===== src/rtl/counter_seq_pkg.sv =====
// Shared types and helpers for the counter sequencer: FSM state encoding and
// the run-rate period calculation.
package counter_seq_pkg;

    typedef enum logic {
        STOP = 1'b0,
        RUN  = 1'b1
    } seq_state_e;

    // Run-mode step period for a given rate select; never less than one cycle.
    function automatic int unsigned rate_period(input int unsigned base, input logic [1:0] rate);
        int unsigned p;
        p = base >> rate;
        return (p == 0) ? 1 : p;
    endfunction

endpackage


===== src/rtl/counter_seq_if.sv =====
// Board-side bundle of the counter sequencer: raw keys and switches in,
// counter control strobes out.
interface counter_seq_if #(
    parameter int WIDTH = 4
);
    logic             key_load_n;
    logic             key_step_n;
    logic             key_run_n;
    logic [WIDTH-1:0] sw_data;
    logic [1:0]       sw_rate;
    logic             ctr_load;
    logic [WIDTH-1:0] ctr_data;
    logic             ctr_en;
    logic             running;

    modport master (
        output key_load_n, key_step_n, key_run_n, sw_data, sw_rate,
        input  ctr_load, ctr_data, ctr_en, running
    );

    modport slave (
        input  key_load_n, key_step_n, key_run_n, sw_data, sw_rate,
        output ctr_load, ctr_data, ctr_en, running
    );
endinterface


===== src/rtl/key_debounce.sv =====
// One push-button channel: 2-FF synchroniser, level debounce, and a one-cycle
// pulse on each accepted press (released -> pressed).
module key_debounce #(
    parameter int unsigned DEBOUNCE_CYCLES = 500_000
) (
    input  logic clk,
    input  logic rst,
    input  logic key_n,
    output logic press
);
    localparam int unsigned CW = $clog2(DEBOUNCE_CYCLES + 1);

    logic          sync1;
    logic          sync2;
    logic          stable;
    logic [CW-1:0] cnt;

    // NOTE: non-blocking assignments so every register samples the pre-edge
    // value; blocking here would collapse the synchroniser into one stage.
    always_ff @(posedge clk or posedge rst) begin
        if (rst) begin
            sync1  <= 1'b1;
            sync2  <= 1'b1;
            stable <= 1'b1;
            cnt    <= '0;
            press  <= 1'b0;
        end else begin
            sync1 <= key_n;
            sync2 <= sync1;
            press <= 1'b0;
            if (sync2 == stable) begin
                cnt <= '0;
            end else if (cnt == CW'(DEBOUNCE_CYCLES - 1)) begin
                stable <= sync2;
                cnt    <= '0;
                press  <= ~sync2;
            end else begin
                cnt <= cnt + CW'(1);
            end
        end
    end

endmodule


===== src/rtl/counter_sequencer.sv =====
// Controller for the loadable up-counter: debounced key events drive a
// STOP/RUN sequencer that issues registered load and count-enable strobes.
module counter_sequencer
    import counter_seq_pkg::*;
#(
    parameter int          WIDTH           = 4,
    parameter int unsigned DEBOUNCE_CYCLES = 500_000,
    parameter int unsigned TICK_DIV        = 25_000_000
) (
    input  logic         clk,
    input  logic         rst,
    counter_seq_if.slave bus
);
    localparam int unsigned PW = $clog2(TICK_DIV);

    logic load_ev;
    logic step_ev;
    logic run_ev;

    key_debounce #(.DEBOUNCE_CYCLES(DEBOUNCE_CYCLES)) u_load (
        .clk   (clk),
        .rst   (rst),
        .key_n (bus.key_load_n),
        .press (load_ev)
    );

    key_debounce #(.DEBOUNCE_CYCLES(DEBOUNCE_CYCLES)) u_step (
        .clk   (clk),
        .rst   (rst),
        .key_n (bus.key_step_n),
        .press (step_ev)
    );

    key_debounce #(.DEBOUNCE_CYCLES(DEBOUNCE_CYCLES)) u_run (
        .clk   (clk),
        .rst   (rst),
        .key_n (bus.key_run_n),
        .press (run_ev)
    );

    seq_state_e       state_q,  state_d;
    logic [PW-1:0]    presc_q,  presc_d;
    logic [1:0]       rate_q,   rate_d;
    logic             load_q,   load_d;
    logic             en_q,     en_d;
    logic [WIDTH-1:0] data_q,   data_d;
    logic [PW-1:0]    term;

    // Rate select is only re-sampled at a wrap, so the terminal count is stable within a period.
    assign term = PW'(rate_period(TICK_DIV, rate_q) - 1);

    always_ff @(posedge clk or posedge rst) begin
        if (rst) begin
            state_q <= STOP;
            presc_q <= '0;
            rate_q  <= '0;
            load_q  <= 1'b0;
            en_q    <= 1'b0;
            data_q  <= '0;
        end else begin
            state_q <= state_d;
            presc_q <= presc_d;
            rate_q  <= rate_d;
            load_q  <= load_d;
            en_q    <= en_d;
            data_q  <= data_d;
        end
    end

    // NOTE: every output of this block is defaulted first, so no path can
    // leave a variable unassigned and infer a latch.
    always_comb begin
        state_d = state_q;
        presc_d = presc_q;
        rate_d  = rate_q;
        load_d  = 1'b0;
        en_d    = 1'b0;
        data_d  = data_q;

        // The if/else chain is the event priority: lower-priority events are dropped.
        if (load_ev) begin
            load_d  = 1'b1;
            data_d  = bus.sw_data;
            state_d = STOP;
            presc_d = '0;
        end else if (run_ev) begin
            presc_d = '0;
            rate_d  = bus.sw_rate;
            state_d = (state_q == STOP) ? RUN : STOP;
        end else if (step_ev && (state_q == STOP)) begin
            en_d = 1'b1;
        end else if (state_q == RUN) begin
            if (presc_q == term) begin
                en_d    = 1'b1;
                presc_d = '0;
                rate_d  = bus.sw_rate;
            end else begin
                presc_d = presc_q + PW'(1);
            end
        end
    end

    assign bus.ctr_load = load_q;
    assign bus.ctr_en   = en_q;
    assign bus.ctr_data = data_q;
    assign bus.running  = (state_q == RUN);

endmodule


===== src/flat_wrapper.sv =====
// flat-port wrapper written by rule: the top's interface ports become plain ports
module counter_sequencer_flat import counter_seq_pkg::*;
#(
    parameter int          WIDTH           = 4,
    parameter int unsigned DEBOUNCE_CYCLES = 500_000,
    parameter int unsigned TICK_DIV        = 25_000_000
)
  (clk, rst, bus_key_load_n, bus_key_step_n, bus_key_run_n, bus_sw_data, bus_sw_rate, bus_ctr_load, bus_ctr_data, bus_ctr_en, bus_running);
  counter_seq_if #(.WIDTH(WIDTH)) bus_i ();
  input  logic clk;
  input  logic rst;
  input wire logic [$bits(bus_i.key_load_n)-1:0] bus_key_load_n;
  input wire logic [$bits(bus_i.key_step_n)-1:0] bus_key_step_n;
  input wire logic [$bits(bus_i.key_run_n)-1:0] bus_key_run_n;
  input wire logic [$bits(bus_i.sw_data)-1:0] bus_sw_data;
  input wire logic [$bits(bus_i.sw_rate)-1:0] bus_sw_rate;
  output wire logic [$bits(bus_i.ctr_load)-1:0] bus_ctr_load;
  output wire logic [$bits(bus_i.ctr_data)-1:0] bus_ctr_data;
  output wire logic [$bits(bus_i.ctr_en)-1:0] bus_ctr_en;
  output wire logic [$bits(bus_i.running)-1:0] bus_running;
  assign bus_i.key_load_n = bus_key_load_n;
  assign bus_i.key_step_n = bus_key_step_n;
  assign bus_i.key_run_n = bus_key_run_n;
  assign bus_i.sw_data = bus_sw_data;
  assign bus_i.sw_rate = bus_sw_rate;
  assign bus_ctr_load = bus_i.ctr_load;
  assign bus_ctr_data = bus_i.ctr_data;
  assign bus_ctr_en = bus_i.ctr_en;
  assign bus_running = bus_i.running;
  counter_sequencer #(.WIDTH(WIDTH), .DEBOUNCE_CYCLES(DEBOUNCE_CYCLES), .TICK_DIV(TICK_DIV)) u_core (.clk(clk), .rst(rst), .bus(bus_i));
endmodule

===== config.mk =====
export PLATFORM = asap7
export DESIGN_NAME = counter_sequencer_flat
export DESIGN_NICKNAME = d
export VERILOG_FILES = /design/src/rtl/counter_seq_pkg.sv /design/src/rtl/counter_seq_if.sv /design/src/rtl/key_debounce.sv /design/src/rtl/counter_sequencer.sv /design/src/flat_wrapper.sv
export SDC_FILE = /design/constraint.sdc
export NUM_CORES = 1
export LEC_CHECK = 0
export BUFFER_PORTS_ARGS = -buffer_cell BUFx4_ASAP7_75t_R
export CORE_MARGIN = 1
export CORE_UTILIZATION = 41
export CORNER = WC
export DETAILED_ROUTE_END_ITERATION = 10
export PLACE_DENSITY = 0.64
export SLEW_MARGIN = 10
export SYNTH_ARGS = -nofsm -noshare
export SYNTH_HDL_FRONTEND = slang
export SYNTH_HIERARCHICAL = 1
export SYNTH_MINIMUM_KEEP_SIZE = 0
export SYNTH_SLANG_ARGS = --single-unit

===== constraint.sdc =====
# times in ps, capacitances in fF
create_clock -name clk -period 610 [get_ports clk]
set_input_delay 61 -clock clk [delete_from_list [all_inputs] [get_ports clk]]
set_output_delay 61 -clock clk [all_outputs]
set_load 2 [all_outputs]

Word level (Yosys, flattened, before mapping)
Index checks and enable logic that the tools add are counted.
W data, S select, Z words.
{"block": "classes", "add_sub_neg": 5, "eq_ne": 9, "shifts": 1, "mux": 31, "bitwise_logic": 8, "reduce_logical": 11}
{"cell": "$mux W25", "count": 6}
{"cell": "$mux W19", "count": 6}
{"cell": "$add A19 B1 Y19 const B", "count": 3}
{"cell": "$eq A19 B19 Y1 const B", "count": 3}
{"cell": "$logic_not A32 Y1", "count": 1}
{"cell": "$shr A25 B2 Y32 const A", "count": 1}
{"cell": "$add A25 B1 Y25 const B", "count": 1}
{"cell": "$eq A25 B25 Y1", "count": 1}
{"cell": "$sub A25 B1 Y25 const B", "count": 1}
{"cell": "$mux W1", "count": 15}
{"cell": "$mux W2", "count": 4}
{"cell": "$not A1 Y1", "count": 8}
{"cell": "$reduce_and A2 Y1", "count": 4}
{"cell": "$reduce_bool A2 Y1", "count": 3}
{"cell": "$reduce_and A4 Y1", "count": 1}
{"cell": "$eq A1 B1 Y1", "count": 3}
{"cell": "$ne A3 B3 Y1 const B", "count": 1}
{"cell": "$reduce_bool A3 Y1", "count": 1}
{"cell": "$ne A2 B2 Y1 const B", "count": 1}
{"cell": "$logic_and A1 B1 Y1", "count": 1}
{"block": "totals", "ff_bits": 103, "inputBits": 11, "output_inout_bits": 7, "word_cells": 86}

Depth between registers and ports, before layout
{"block": "logic_depth", "depth_word": 10, "mapped_depth": 9, "depth_no_buf": 7}

Hierarchy
The synthesis kept the hierarchy.
{"module": "key_debounce", "n_inst": 3, "cells_each": 117, "area_per_inst_um2": 18.648, "seq_area_each_um2": 8.719}
{"module": "counter_sequencer", "n_inst": 1, "cells_each": 228, "area_per_inst_um2": 31.420, "seq_area_each_um2": 12.889}

Least setup slack after synthesis
No wires, ideal clock.
{"block": "synth_path", "path_type": "register to register", "from": "register u_core.presc_q[5]", "to": "register u_core.presc_q[22]", "setup_ps": 35.5, "arrival_time_ps": 526.9, "required_ps": 574.5, "path_slack_ps": 47.6, "path_stages_with_launch": 8, "path_buffers": 1, "cell_sequence": "DFFASRHQNx1 > BUFx6f > OR4x1 > OR4x1 > OR4x2 > OR5x1 > XOR2x2 > AND3x2"}
{"block": "synth_between", "elab_chain_cells": 6, "elab_cells_between_ends": 7, "classes_between": "add/sub (1); eq/ne (1); mux (5)"}
{"item": "start, declared", "line_no": "counter_sequencer.sv:42", "source": "logic [PW-1:0] presc_q, presc_d;"}
{"item": "start signal, assigned", "line_no": "counter_sequencer.sv:62", "source": "presc_q <= presc_d;"}
{"item": "$add A25 B1 Y25 or $eq A25 B25 Y1 (tied branches)", "line_no": "counter_sequencer.sv:98, counter_sequencer.sv:93"}
{"item": "$mux W25 *", "line_no": "counter_sequencer.sv:93", "source": "if (presc_q == term) begin"}
{"item": "$mux W25 *", "line_no": "counter_sequencer.sv:92", "source": "end else if (state_q == RUN) begin"}
{"item": "$mux W25 *", "line_no": "counter_sequencer.sv:90", "source": "end else if (step_ev && (state_q == STOP)) begin"}
{"item": "$mux W25 *", "line_no": "counter_sequencer.sv:86", "source": "end else if (run_ev) begin"}
{"item": "$mux W25 *", "line_no": "counter_sequencer.sv:81", "source": "if (load_ev) begin"}
Mark *: on every way between the ends. The rest lies on a longest branch, timed or not. The select of a mux whose other input is x is not followed.
A chain may end at the register's enable or synchronous reset.

Worst setup path after layout
{"block": "layout_path", "from": "register u_core.presc_q[6]", "to": "register u_core.presc_q[22]"}
Same word-level chain as after synthesis.

==> flow_summary_export.csv <==
group,metric,value,unit
timing,tns,0,ps
clock_network,worstSkewPairLatency,98,ps
clock_network,cts_made_buffers,9,
logic_synthesis,synth_seq_cells,103,
logic_synthesis,yosys.area.top_type,"DFFASRHQNx1",
power_and_ir_drop,power,0.195,mW
power_and_ir_drop,peakVddDrop,0.980,mV
timing,fin_crit,575,ps
timing,finalMaxSlewViolations,0,
die,die_area,275,sq um
critical_path,regToRegSetupSlack,35,ps
critical_path,cp_data_required_time,683,ps
power_and_ir_drop,p_per_area,2020,nW/um^2
final_layout,fin_nets,707,
logic_synthesis,ys_seq_area_frac,0.447,
final_layout,stdcell_count,807,
placed_design,placed_cell_area,94.0,sq um
placed_design,place_ws,43.9,ps
critical_path,cp_max_fo,6,
routing,drc,0,
die,dieHeight,16.6,microns
routing,drt_pass1_iterations,4,
timing,fin_skew,7.88,ps
clock_network,holdBufCountCts,8,
logic_synthesis,syn_area,87.4,sq um
timing,rsz0062_at_grt,"false",
placed_design,dpl.cell_count,783,
routing,drt-initial-drc-count,174,
global_routing,grt_pass1_vias,5101,
clock_network,clkSinkCount,103,
die,coreArea,208,sq um
hold_path,hold_end,"u_core/bus.ctr_data[1]",
die,num_io_pins,18,
final_layout,antenna_cells,0,
final_layout,utilization,0.465,
critical_path,worstReg2RegEnd,"u_core/presc_q[22]",
global_routing,overflow,0,
timing,max_slew.worst_pin.slew,239,ps
clock_network,ctsHtreeMaxLevel,3,
run_status,status,"completed",
critical_path,critPathLaunchType,"register",
critical_path,ff2ff_path_depth,6,
logic_synthesis,async_flop_share,1.00,
die,initial_core_util,0.420,
clock_network,postCtsSetupRepairBufs,0,
hold_path,hold_path.class,"input pin to register",
timing,setup_viol,0,
die,die_w,16.6,microns
flow_run,drv_cap,0,
final_layout,final_cell_mix,"DFFASRHQNx1, TIEHIx1, INVx1",
hold_path,min_from,"bus_sw_data[1]",
hold_path,hold_depth,4,
routing,vias,5674,
clock_network,cts-root-buf,"BUFx4",
critical_path,worstReg2RegStart,"u_core/presc_q[6]",
timing,holdWs,11.6,ps
logic_synthesis,yosysWarningCount,36,
placed_design,numPortBuffers,17,
final_layout,area_delta_synth_final,10.6,%
routing,wl_m2,605,microns
global_routing,grt_pass1_wl,2440,microns
routing,postRouteAntennaNets,0,
timing,finalCritPeriodShare,0.943,
clock_network,clk_path_buf_depth,2,
critical_path,end_kind,"register",
timing,setup_ws,35.0,ps
timing,hold_viol,0,
routing,wl,1470,microns
placed_design,place.gp.congestion,0.560,
critical_path,cp.arrival,648,ps
die,rows,53,
routing,drt-vias-per-instance,7.03,
global_routing,grt_max_degree,35,
clock_network,cts-resized-gates,0,
logic_synthesis,ys_top_cells_by_area,"DFFASRHQNx1, AND3x1, OR3x1",
power_and_ir_drop,leakage,968,nW
routing,dr_wl_m3,745,microns
routing,wl_m4,90,microns
final_layout,drive_above_1_share,0.270,
logic_synthesis,synthFlopType,"DFFASRHQNx1",
logic_synthesis,synth_area_per_cell,0.151,sq um
timing,clock.fmax,1740,MHz
logic_synthesis,syn_inst,579,
placed_design,hpwl,1060,microns
logic_synthesis,ys_types,37,
critical_path,crit_type,"register to register",
clock_network,clkTransAtPathRegs,47,ps
logic_synthesis,synth_top_area_frac,0.447,
final_layout,stdcell_area,96.6,sq um
timing,slew-limit-headroom,0.253,
clock_network,cts_tree,"done",
global_routing,grt_use_total,0.0653,
routing,wl_per_cell,1.82,microns
-- state kept, by name, indices dropped and copies added, names as in the netlist --
name and cells:
u_core/u_step/press 1, u_core/rate_q 2, u_core/u_run/stable 1, u_core/bus.ctr_load 1, u_core/presc_q 25, u_core/u_run/sync1 1
u_core/u_load/sync2 1, u_core/u_step/cnt 19, u_core/u_run/sync2 1, u_core/u_step/stable 1, u_core/u_step/sync2 1, u_core/bus.ctr_en 1
u_core/bus.ctr_data 4, u_core/u_load/cnt 19, u_core/u_load/stable 1, u_core/u_load/press 1, u_core/u_run/cnt 19, u_core/u_step/sync1 1
u_core/u_load/sync1 1, u_core/u_run/press 1, u_core/bus.running 1
-- area by class of cell --
cell class | count | area (sq um)
multi-input combinational | 375 | 41.8
clock buffer | 11 | 1.30
tie | 103 | 4.51
timing repair buffer | 38 | 3.27
clock inverter | 5 | 0.671
tap | 106 | 3.09
fill | 1023 | 111
inverter | 66 | 2.90
sequential | 103 | 39.0
-- how the worst max path moves through the flow --
stage                 startpoint                 end  slack, ps
6_report       u_core/presc_q[6]  u_core/presc_q[22]         35
5_1_grt        u_core/presc_q[6]  u_core/presc_q[22]         23
4_1_cts        u_core/presc_q[6]  u_core/presc_q[22]         37
3_5_place_dp   u_core/presc_q[6]  u_core/presc_q[22]         44
3_3_place_gp   u_core/presc_q[6]  u_core/presc_q[22]         51
2_1_floorplan  u_core/presc_q[5]  u_core/presc_q[22]         48
-- per-layer routing --
layer,vias to the layer above,GRT usage,share of wire
M1,2138,-,-
M2,3245,0.159,0.41
M3,268,0.130,0.51
M4,23,0.0120,0.061
M5,0,0.0179,0.018
M6,0,0,0
M7,-,0,0
-- logic make-up (layout without fill, tap and decap cells) --
group,Yosys count,after routing,share of synthesized area
buffers and inverters,97,120,0.0724
AND/OR/NAND/NOR,260,260,0.288
XOR/XNOR,29,29,0.0534
flip-flops,103,103,0.447
AO/OA/AOI/OAI,86,86,0.137
other,4,103,0.00200
-- critical path, stage by stage, from the launching register on --
cell,delay [ps]
DFFASRHQNx1,123
OR4x1,78
OR4x1,80
OR4x2,88
OR5x1,86
XOR2x2,56
AND3x2,40
-- Yosys cell counts (all sizes together) (15+ instances only) --
master,n
AND2,25
NAND2,34
DFFASRHQN,103
OR2,23
AND4,16
OR4,27
OR5,15
INV,66
BUF,31
AO31,15
NOR2,18
AND3,45
XOR2,17
OAI21,24
OR3,42
-- report_power, final --
| part | internal, mW | switching (mW) |
|---|---|---|
| combinational | 0.00471 | 0.00950 |
| clock | 0.0344 | 0.0540 |
| sequential | 0.0894 | 0.00172 |
| total | 0.128 | 0.0652 |
No activity file was read; power rests on OpenSTA's default activity.
